### src/rtl/div_pkg.sv
// Shared types and helpers for the sequential restoring divider.
package div_pkg;

   typedef enum logic [1:0] {IDLE, CALC, DONE} div_state_t;

   function automatic int unsigned cnt_width(input int unsigned width);
      return $clog2(width + 1);
   endfunction

endpackage

### src/rtl/shift_left_register.sv
// Loadable left-shift register: per-bit mux2 feeding a dff, new bit enters at the LSB.
module shift_left_register #(
   parameter int unsigned WIDTH = 8
) (
   input  logic             clk,
   input  logic             rst_n,
   input  logic             load_en,
   input  logic             shift_en,
   input  logic             shift_in,
   input  logic [WIDTH-1:0] d,
   output logic [WIDTH-1:0] q
);

   logic [WIDTH-1:0] shifted;
   logic [WIDTH-1:0] q_d;

   assign shifted = {q[WIDTH-2:0], shift_in};

   for (genvar i = 0; i < WIDTH; i++) begin : g_bit
      assign q_d[i] = load_en ? d[i] : (shift_en ? shifted[i] : q[i]);
   end

   always_ff @(posedge clk) begin
      if (!rst_n) begin
         q <= '0;
      end else begin
         q <= q_d;
      end
   end

endmodule

### src/rtl/restoring_divider.sv
// Unsigned restoring divider: one shift/trial-subtract step per clock, start/busy/done handshake.
module restoring_divider
   import div_pkg::*;
#(
   parameter int unsigned WIDTH = 8
) (
   input  logic             clk,
   input  logic             rst_n,
   input  logic             start,
   input  logic [WIDTH-1:0] dividend,
   input  logic [WIDTH-1:0] divisor,
   output logic             busy,
   output logic             done,
   output logic [WIDTH-1:0] quotient,
   output logic [WIDTH-1:0] remainder,
   output logic             div_by_zero
);

   localparam int unsigned CW = cnt_width(WIDTH);

   div_state_t       state_q, state_d;
   logic [WIDTH-1:0] a_q;
   logic [WIDTH-1:0] m_q;
   logic [CW-1:0]    cnt_q;
   logic [WIDTH-1:0] q_val;
   logic [WIDTH-1:0] q_next;
   logic [WIDTH-1:0] a_next;
   logic [WIDTH:0]   a_shift;
   logic [WIDTH:0]   t;
   logic             accept;
   logic             load_q;
   logic             last;

   assign busy = (state_q == CALC);
   assign done = (state_q == DONE);
   assign last = (cnt_q == CW'(1));

   // The restored A is always below M, so WIDTH bits suffice; only the shifted form needs WIDTH+1.
   assign a_shift = {a_q, q_val[WIDTH-1]};
   assign t       = a_shift - {1'b0, m_q};
   assign a_next  = t[WIDTH] ? a_shift[WIDTH-1:0] : t[WIDTH-1:0];
   assign q_next  = {q_val[WIDTH-2:0], ~t[WIDTH]};

   shift_left_register #(
      .WIDTH(WIDTH)
   ) u_q_reg (
      .clk     (clk),
      .rst_n   (rst_n),
      .load_en (load_q),
      .shift_en(busy),
      .shift_in(~t[WIDTH]),
      .d       (dividend),
      .q       (q_val)
   );

   always_comb begin
      state_d = state_q;
      accept  = 1'b0;
      load_q  = 1'b0;
      case (state_q)
         IDLE, DONE: begin
            state_d = IDLE;
            if (start) begin
               accept = 1'b1;
               if (divisor != '0) begin
                  load_q  = 1'b1;
                  state_d = CALC;
               end else begin
                  state_d = DONE;
               end
            end
         end
         CALC: begin
            if (last) begin
               state_d = DONE;
            end
         end
         default: state_d = IDLE;
      endcase
   end

   always_ff @(posedge clk) begin
      if (!rst_n) begin
         state_q     <= IDLE;
         a_q         <= '0;
         m_q         <= '0;
         cnt_q       <= '0;
         quotient    <= '0;
         remainder   <= '0;
         div_by_zero <= 1'b0;
      end else begin
         state_q <= state_d;
         if (load_q) begin
            m_q         <= divisor;
            a_q         <= '0;
            cnt_q       <= CW'(WIDTH);
            div_by_zero <= 1'b0;
         end else if (accept) begin
            quotient    <= '1;
            remainder   <= dividend;
            div_by_zero <= 1'b1;
         end else if (busy) begin
            a_q   <= a_next;
            cnt_q <= cnt_q - CW'(1);
            if (last) begin
               quotient  <= q_next;
               remainder <= a_next;
            end
         end
      end
   end

endmodule

### config.mk
export PLATFORM = asap7
export DESIGN_NAME = restoring_divider
export DESIGN_NICKNAME = d
export VERILOG_FILES = /design/src/rtl/div_pkg.sv /design/src/rtl/shift_left_register.sv /design/src/rtl/restoring_divider.sv
export SDC_FILE = /design/constraint.sdc
export NUM_CORES = 1
export LEC_CHECK = 0
export BUFFER_PORTS_ARGS = -buffer_cell BUFx2_ASAP7_75t_R
export CAP_MARGIN = 20
export CORE_ASPECT_RATIO = 1.1
export CORE_MARGIN = 1.2
export CORE_UTILIZATION = 40
export CORNER = WC
export CTS_CLUSTER_SIZE = 10
export DETAILED_ROUTE_END_ITERATION = 8
export PLACE_DENSITY_LB_ADDON = 0.05
export SETUP_SLACK_MARGIN = 40.0
export SLEW_MARGIN = 15
export SYNTH_ARGS = -nofsm -noshare
export SYNTH_HDL_FRONTEND = slang
export SYNTH_SLANG_ARGS = --single-unit
### constraint.sdc
# times in ps, capacitances in fF
create_clock -name clk -period 700 [get_ports clk]
set_clock_uncertainty 10 [all_clocks]
set_input_delay 105 -clock clk [delete_from_list [all_inputs] [get_ports clk]]
set_output_delay 105 -clock clk [all_outputs]
set_load 0.5 [all_outputs]
==> impl_metrics.py, run 1 <==
metrics = {
    "worst_setup_path": {
        "reg2reg_from": "m_q[0]$_SDFFE_PN0P_",
        "cp.depth": 10,
        "required_ps": 756,
        "reg2reg_slack_ps": 92,
        "rr_worst_depth": 10,
        "critPathMaxFanout": 15,
        "cpMostUsedCell": "AND2x2",
        "worstPathArrival_ps": 663,
        "critical-path-max-stage-delay_ps": 96,
        "crit_buf_inv": 1,
        "critPathTopFamily": "compound AO/OA/AOI/OAI gates",
        "worst_setup_path_start_kind": "register",
        "cp_slowest_cell": "DFFHQNx1",
        "crit_chain": "INVx1, AND2x2, FAx1, MAJx2, OA211x2, OA31x2, XNOR2x1, AND2x2, XNOR2x2, AO32x1",
        "path_class": "reg2reg",
        "crit_start": "m_q[0]$_SDFFE_PN0P_",
        "rr_endpoint": "a_q[7]$_SDFFE_PP0P_",
        "endpoint_kind": "register",
    },
    "grt": {
        "gr-usage-all-layers": 0.0661,
        "overflow": 0,
        "use_m2": 0.158,
        "grt_pass1_vias": 2616,
        "busiest_layer": "M2",
        "use_m3": 0.129,
        "grt_max_degree": 35,
        "grt_pass1_wl_mm": 1.29,
        "use_m4": 0.0153,
    },
    "flow_run": {
        "maxCapViolCount": 0,
    },
    "cts": {
        "path_clk_slew_ps": 76,
        "cts_buffer_depth": 2,
        "ctsResizeCount": 0,
        "post-cts-setup-buffers": 0,
        "numCtsBuffers": 5,
        "clock-root-buffer": "BUFx2",
        "h-tree-depth": 2,
        "clk_latency_ps": 89,
        "cts.sink_count": 47,
        "cts_tree": "done",
        "hold_buffers": 0,
    },
    "floorplan": {
        "rows": 37,
        "die_w_um": 11.8,
        "die_h_um": 12.7,
        "die-area_um2": 150,
        "initial_utilization": 0.416,
        "fp.coreArea_um2": 93.3,
        "io_pins": 38,
    },
    "placed_design": {
        "globalplace.congestion": 0.536,
        "placed_area_um2": 41.7,
        "place_hpwl_um": 605,
        "placement.io_buffers": 37,
        "place_inst": 393,
    },
    "outcome": {
        "status": "finished clean",
    },
    "sta": {
        "rsz0062_at_grt": "no",
        "fmax_mhz": 1650,
        "slew_viol_final": 0,
        "max-slew-margin-rel": 0.459,
        "tns_ps": 0,
        "setup_violations": 0,
        "tightest_slew_ps": 173,
        "final.min_clock_period_ps": 608,
        "period_share": 0.868,
        "whs_ps": 44.4,
        "hold_violations": 0,
    },
    "final_layout": {
        "drive_above_1_share": 0.401,
        "nets": 346,
        "diodes": 0,
        "area_delta_synth_final_pct": 9.46,
        "final_area_um2": 42.5,
        "layout.cells.non_filler": 401,
    },
    "detailed_routing": {
        "wl_per_cell_um": 1.99,
        "avgViaCountPerCell": 6.74,
        "post-route-drc-count": 0,
        "vias": 2703,
        "antenna_left": 0,
        "drt_pass1_iterations": 4,
        "routed_wl_um": 796,
        "drt-initial-drc-count": 74,
    },
    "synth": {
        "syn_area_um2": 38.8,
        "yosys-top-cells-area": "DFFHQNx1, INVx1, BUFx2",
        "synth_common_cells": "DFFHQNx1, INVx1, BUFx2, AND3x1",
        "yosys_warnings": 1,
        "synth_largest_area_cell": "DFFHQNx1",
        "synth-async-reset-ratio": 0,
        "ys.flop_type": "DFFHQNx1",
        "ys_ff_latch": 47,
        "yosysMostFrequentCell": "DFFHQNx1",
        "netlist.area_leader.share": 0.353,
        "syn_nets": 326,
        "seq_area_frac_synth": 0.353,
        "synthDistinctLibCells": 35,
        "syn_inst": 306,
        "avgSynthCellArea_um2": 0.127,
    },
    "worst_hold_path": {
        "min_from": "divisor[0]",
        "min_to": "m_q[0]$_SDFFE_PN0P_",
        "whs_path_depth": 2,
        "hp-class": "in2reg",
    },
    "power": {
        "p_leak_nw": 517,
        "p_per_area_nw_per_um2": 3660,
        "peakVddDrop_uv": 1030,
        "total_power_mw": 0.156,
    },
}
[cells in the final DEF, fill, tap and decap left out, drive strengths merged]
master | Yosys | routed
INV | 48 | 50
BUF | 30 | 49
DFFHQN | 47 | 47
AND3 | 20 | 20
AND2 | 19 | 19
AO21 | 18 | 18
OA21 | 17 | 17
OA211 | 16 | 16
XNOR2 | 13 | 13
AO32 | 11 | 11
NOR2 | 10 | 10
AO221 | 9 | 9
OR3 | 8 | 8
NAND2 | 7 | 7
XOR2 | 5 | 5
MAJ | 4 | 4
AO22 | 4 | 4
AND4 | 4 | 4
AOI211 | 3 | 3
OA31 | 2 | 2
OA22 | 2 | 2
AOI221 | 2 | 2
OR4 | 1 | 1
OR5 | 1 | 1
OA221 | 1 | 1
AOI21 | 1 | 1
OR2 | 1 | 1
AO31 | 1 | 1
FA | 1 | 1
[registers in the layout, summed over array words and instances, names as in the netlist]
register     flops
state_q          2
remainder        8
div_by_zero      1
a_q              8
u_q_reg.q        8
cnt_q            4
quotient         8
m_q              8
[power breakdown]
group          internal (mW)  leakage (nW)  switching, mW
Sequential            0.0680           124        0.00385
Clock                 0.0124          13.2         0.0228
Combinational         0.0261           380         0.0219
Total                  0.106           517         0.0486
[routing by layer]
| metal | routed length [µm] | vias to the layer above |
|---|---|---|
| M1 | - | 1079 |
| M7 | 0 | - |
| M3 | 372 | 116 |
| M4 | 46 | 31 |
| M2 | 348 | 1477 |
| M5 | 28 | 0 |
| M6 | 0 | 0 |
[cell families (layout without fill, tap and decap cells)]
kind of cell               Yosys count  count (layout)  share of synthesized area
DFF                                 47              47                      0.353
AOI/OAI and AO/OA                   87              87                      0.271
buffers and inverters               78              99                      0.117
adders and majority gates            5               5                     0.0188
and+or+nand+nor                     71              71                      0.164
xor gates and xnor gates            18              18                     0.0755
[worst register-to-register path: cells and delay by family, from the launching register on]
kind | cells | stage delay, ps
xor gates and xnor gates | 2 | 123
and+or+nand+nor | 2 | 98
AOI/OAI and AO/OA | 3 | 136
adders and majority gates | 2 | 92
DFF | 1 | 96
buffers and inverters | 1 | 30
[layout make-up]
| class | count | area, µm² |
|---|---|---|
| fill | 524 | 50.8 |
| timing repair buffer | 43 | 3.13 |
| tap | 74 | 2.16 |
| multi-input combinational | 181 | 20.6 |
| inverter | 48 | 2.14 |
| clock inverter | 2 | 0.233 |
| clock buffer | 6 | 0.569 |
| sequential | 47 | 13.7 |
[worst max-delay path by stage]
stage	endpoint	slack, ps
after floorplan	a_q[1]$_SDFFE_PP0P_	117
after global placement	a_q[3]$_SDFFE_PP0P_	112
after detailed placement	a_q[7]$_SDFFE_PP0P_	109
after CTS	a_q[7]$_SDFFE_PP0P_	93
after global routing	remainder[4]$_SDFFE_PN0P_	70
final	a_q[7]$_SDFFE_PP0P_	92
[per-stage QoR]
step / setup WS, ps / util
2_1_floorplan: 117 / -
3_3_place_gp: 112 / 0.447
3_5_place_dp: 109 / 0.447
4_1_cts: 93.0 / 0.456
5_1_grt: 70.1 / 0.456
6_report: 92.4 / 0.456
(Power assumes the default switching activity.)
==> run 2: changes to the inputs <==
--- a/config.mk
+++ b/config.mk
@@ -8,9 +8,9 @@
 export BUFFER_PORTS_ARGS = -buffer_cell BUFx2_ASAP7_75t_R
 export CAP_MARGIN = 20
 export CORE_ASPECT_RATIO = 1.1
-export CORE_MARGIN = 1.2
 export CORE_UTILIZATION = 40
 export CORNER = WC
+export CTS_BUF_LIST = BUFx2_ASAP7_75t_R
 export CTS_CLUSTER_SIZE = 10
 export DETAILED_ROUTE_END_ITERATION = 8
 export PLACE_DENSITY_LB_ADDON = 0.05
==> run 2 against run 1 <==
Effect of this change: largest power group unchanged; power is 2.5% lower; largest cell class unchanged; combinational power hardly changed; sequential power hardly changed; sequential cell count unchanged; cell area fell by 0.51%.
==> impl_metrics.py, run 2 (synthesis results as in run 1) <==
metrics = {
    "grt": {
        "gr-usage-all-layers": 0.0719,
        "grt_max_degree": 35,
        "overflow": 0,
        "grt_pass1_vias": 2594,
        "grt_pass1_wl_mm": 1.28,
    },
    "worst_hold_path": {
        "min_from": "divisor[0]",
        "hp-class": "in2reg",
    },
    "detailed_routing": {
        "post-route-drc-count": 0,
        "vias": 2756,
        "antenna_left": 0,
        "drt_pass1_iterations": 2,
        "drt-initial-drc-count": 39,
        "routed_wl_um": 805,
        "avgViaCountPerCell": 6.89,
        "wl_per_cell_um": 2.01,
    },
    "sta": {
        "fmax_mhz": 1640,
        "setup_violations": 0,
        "whs_ps": 44.4,
        "hold_violations": 0,
        "tightest_slew_ps": 182,
        "tns_ps": 0,
        "max-slew-margin-rel": 0.430,
        "slew_viol_final": 0,
        "rsz0062_at_grt": "no",
        "setup_slack_ps": 90.8,
        "final.min_clock_period_ps": 609,
        "period_share": 0.870,
    },
    "final_layout": {
        "final_area_um2": 42.3,
        "drive_above_1_share": 0.399,
        "area_delta_synth_final_pct": 8.90,
        "layout.cells.non_filler": 400,
        "nets": 345,
        "final_cell_mix": "DFFHQNx1, BUFx2, INVx1, AND3x1",
        "post-route-util": 0.453,
        "diodes": 0,
    },
    "worst_setup_path": {
        "worst_setup_path_start_kind": "register",
        "worstPathArrival_ps": 669,
        "endpoint_kind": "register",
        "reg2reg_from": "m_q[0]$_SDFFE_PN0P_",
        "crit_buf_inv": 1,
        "critPathMaxFanout": 15,
        "crit_chain": "INVx1, AND2x2, FAx1, MAJx2, OA211x2, OA31x2, XNOR2x1, AO21x1, AO31x2, OA211x2",
        "cp_slowest_cell": "DFFHQNx1",
        "cpMostUsedCell": "OA211x2",
        "required_ps": 760,
        "path_class": "reg2reg",
        "critPathTopFamily": "compound AO/OA/AOI/OAI gates",
        "crit_start": "m_q[0]$_SDFFE_PN0P_",
        "critical-path-max-stage-delay_ps": 96,
    },
    "cts": {
        "h-tree-depth": 2,
        "path_clk_slew_ps": 76,
        "cts.sink_count": 47,
        "cts_buffer_depth": 2,
        "cts_tree": "done",
        "numCtsBuffers": 5,
        "post-cts-setup-buffers": 0,
        "clock-root-buffer": "BUFx2",
        "ctsResizeCount": 0,
        "hold_buffers": 0,
        "clk_latency_ps": 89,
    },
    "placed_design": {
        "placement.io_buffers": 37,
        "dp_slack_ps": 108,
        "place_hpwl_um": 600,
        "place_inst": 392,
        "placed_area_um2": 41.6,
        "globalplace.congestion": 0.517,
    },
    "power": {
        "p_per_area_nw_per_um2": 3590,
        "peakVddDrop_uv": 1030,
        "total_power_mw": 0.152,
        "p_leak_nw": 512,
    },
    "outcome": {
        "status": "finished clean",
    },
    "floorplan": {
        "initial_utilization": 0.416,
        "rows": 37,
        "die_w_um": 11.4,
        "die_h_um": 12.3,
        "die-area_um2": 141,
        "fp.coreArea_um2": 93.3,
        "io_pins": 38,
    },
    "flow_run": {
        "maxCapViolCount": 0,
    },
}
==> run 2: cell count changes in the layout (fill, tap and decap cells not counted) <==
cell / change
BUFx2: -1
INVx2: +1
BUFx10: -1
==> run 2: area by class of cell <==
cell class | instances | area, µm²
sequential | 47 | 13.7
inverter | 48 | 2.14
timing repair buffer | 42 | 3.06
multi-input combinational | 181 | 20.6
clock inverter | 3 | 0.292
fill | 519 | 51.0
tap | 74 | 2.16
clock buffer | 5 | 0.365
==> run 2: report_power, final <==
group	leakage, nW	total (mW)	switching (mW)	internal [mW]
Clock	9.66	0.0311	0.0231	0.00802
Combinational	378	0.0486	0.0222	0.0261
Sequential	124	0.0720	0.00382	0.0680
==> run 2: worst paths after layout <==
path	to	slack [ps]	cells past startpoint
worst min register to register	quotient[0]$_SDFFE_PN0P_	73	1
worst max-delay path	remainder[0]$_SDFFE_PN0P_	91	10
worst max register to register	remainder[0]$_SDFFE_PN0P_	91	10
worst min-delay path	m_q[0]$_SDFFE_PN0P_	44	2
==> run 2: worst reg2reg max path, delay by kind of cell (launching register included) <==
| family | cells | stage delay [ps] |
|---|---|---|
| AO/OA/AOI/OAI | 5 | 237 |
| XOR/XNOR | 1 | 87 |
| adder cells (fa/ha/maj) | 2 | 93 |
| buffers and inverters | 1 | 30 |
| flip-flops | 1 | 96 |
| AND/OR/NAND/NOR | 1 | 38 |
==> run 2: metal layers <==
layer,wire [µm],global-route usage
M7,0,0
M3,394,0.144
M5,20,0.0179
M2,340,0.167
M4,49,0.0209
M6,0,0
==> run 3: changes to the inputs <==
==> constraint.sdc (replaced) <==
# times in ps, capacitances in fF
create_clock -name clk -period 770 [get_ports clk]
set_clock_uncertainty 10 [all_clocks]
set_input_delay 115.5 -clock clk [delete_from_list [all_inputs] [get_ports clk]]
set_output_delay 115.5 -clock clk [all_outputs]
set_load 0.5 [all_outputs]
==> run 3 against run 2 <==
Effect of this change: die area did not move; cell area fell by 0.38%; routed wire length fell by 3.1%; clock power fell by 20%; critical endpoint is now remainder[2]$_SDFFE_PN0P_.
==> impl_metrics.py, run 3 (synthesis results as in run 1) <==
metrics = {
    "outcome": {
        "status": "finished clean",
    },
    "cts": {
        "clock-root-buffer": "BUFx2",
        "cts_buffer_depth": 2,
        "ctsResizeCount": 0,
        "hold_buffers": 0,
        "path_clk_slew_ps": 65,
        "post-cts-setup-buffers": 0,
        "h-tree-depth": 2,
        "cts.sink_count": 47,
        "clk_latency_ps": 85,
        "cts_tree": "done",
        "numCtsBuffers": 5,
    },
    "placed_design": {
        "globalplace.congestion": 0.530,
        "dp_slack_ps": 169,
        "placed_area_um2": 41.6,
        "place_hpwl_um": 586,
        "placement.io_buffers": 37,
    },
    "power": {
        "combPwrFrac": 0.326,
        "swShare": 0.303,
        "power_frac_clock": 0.186,
        "p_leak_nw": 509,
        "pwr-share-seq": 0.488,
        "p_sw_mw": 0.0406,
        "p_per_area_nw_per_um2": 3180,
        "peakVddDrop_uv": 764,
        "internal_power_mw": 0.0928,
    },
    "floorplan": {
        "io_pins": 38,
        "die_h_um": 12.3,
        "die_w_um": 11.4,
        "initial_utilization": 0.416,
        "rows": 37,
        "die-area_um2": 141,
        "fp.coreArea_um2": 93.3,
    },
    "final_layout": {
        "register_area_um2": 13.7,
        "post-route-util": 0.451,
        "final_common_cell": "BUFx2",
        "final_area_um2": 42.1,
        "nFillCells": 503,
        "drive_above_1_share": 0.397,
        "multi_input_area_um2": 20.6,
        "final_cell_mix": "BUFx2, DFFHQNx1, INVx1, AND3x1",
        "diodes": 0,
        "area_delta_synth_final_pct": 8.48,
        "nets": 344,
    },
    "grt": {
        "grt_pass1_vias": 2508,
        "overflow": 0,
        "grt_pass1_wl_mm": 1.24,
        "use_m3": 0.138,
        "grt_max_degree": 35,
        "gr-usage-all-layers": 0.0704,
        "use_m4": 0.0209,
        "busiest_layer": "M2",
        "use_m2": 0.165,
    },
    "sta": {
        "hold_violations": 0,
        "final.min_clock_period_ps": 606,
        "slew_viol_final": 0,
        "period_share": 0.788,
        "rsz0062_at_grt": "no",
        "setup_violations": 0,
        "setup_slack_ps": 164,
        "max-slew-margin-rel": 0.461,
        "tightest_slew_ps": 172,
        "tns_ps": 0,
        "fmax_mhz": 1650,
    },
    "worst_hold_path": {
        "hp-class": "in2reg",
        "min_from": "divisor[4]",
        "whs_path_depth": 2,
        "min_to": "m_q[4]$_SDFFE_PN0P_",
    },
    "detailed_routing": {
        "wl_per_cell_um": 1.95,
        "m2Wirelength_um": 324,
        "post-route-drc-count": 0,
        "drt_pass1_iterations": 4,
        "m3_length_um": 371,
        "avgViaCountPerCell": 6.59,
        "drt-initial-drc-count": 65,
        "antenna_left": 0,
        "wl_m4_um": 62,
        "routed_wl_um": 780,
        "vias": 2628,
    },
    "worst_setup_path": {
        "reg2reg_from": "m_q[0]$_SDFFE_PN0P_",
        "endpoint_kind": "register",
        "rr_endpoint": "remainder[2]$_SDFFE_PN0P_",
        "path_class": "reg2reg",
        "required_ps": 843,
        "worst_setup_path_start_kind": "register",
        "worstPathArrival_ps": 679,
        "reg2reg_slack_ps": 164,
        "critPathMaxFanout": 15,
        "rr_worst_depth": 10,
    },
    "flow_run": {
        "maxCapViolCount": 0,
    },
}
[run 3: metrics by stage]
stage	hold WS, ps	std cells	power [mW]
floorplan	71.6	306	0.108
global placement	74.3	391	0.112
detailed placement	75.1	391	0.112
CTS	57.1	399	0.135
global route	49.3	399	0.139
finish	60.3	399	0.134
[run 3: metal layers]
layer | share of wire | vias to the layer above
M7 | 0 | -
M6 | 0 | 0
M5 | 0.028 | 0
M4 | 0.079 | 24
M3 | 0.48 | 131
M2 | 0.42 | 1398
M1 | - | 1075
[run 3: cell type report]
class | instances | area share
multi-input cells | 181 | 0.488
flip-flops and latches | 47 | 0.325
repair buffers | 41 | 0.0709
well taps | 74 | 0.0512
inverters | 48 | 0.0509
clock buffers | 7 | 0.0121
clock inverters | 1 | 0.00138
[run 3: worst max-delay path, stage by stage, from the launching register on]
cell and delay [ps]:
DFFHQNx1 94, INVx1 31, AND2x2 38, FAx1 36
MAJx2 56, OA211x2 54, OA31x2 45, XNOR2x1 84
AOI211x1 49, OR3x1 53, OA211x2 54
[run 3: worst max path at each step]
stage / start / to / slack, ps / cells after the start
2_1_floorplan: m_q[0]$_SDFFE_PN0P_ / a_q[1]$_SDFFE_PP0P_ / 187 / 12
3_3_place_gp: divisor[6] / remainder[2]$_SDFFE_PN0P_ / 173 / 8
3_5_place_dp: divisor[6] / remainder[2]$_SDFFE_PN0P_ / 169 / 8
4_1_cts: m_q[0]$_SDFFE_PN0P_ / remainder[2]$_SDFFE_PN0P_ / 159 / 10
5_1_grt: m_q[0]$_SDFFE_PN0P_ / remainder[2]$_SDFFE_PN0P_ / 134 / 10
6_report: m_q[0]$_SDFFE_PN0P_ / remainder[2]$_SDFFE_PN0P_ / 164 / 10
[run 3: power groups by stage]
stage / Clock, mW / Combinational [mW] / Sequential, mW
2_1_floorplan: 0 / 0.0406 / 0.0670
3_3_place_gp: 0 / 0.0441 / 0.0677
3_5_place_dp: 0 / 0.0440 / 0.0678
4_1_cts: 0.0258 / 0.0441 / 0.0654
5_1_grt: 0.0276 / 0.0462 / 0.0657
6_report: 0.0249 / 0.0437 / 0.0653
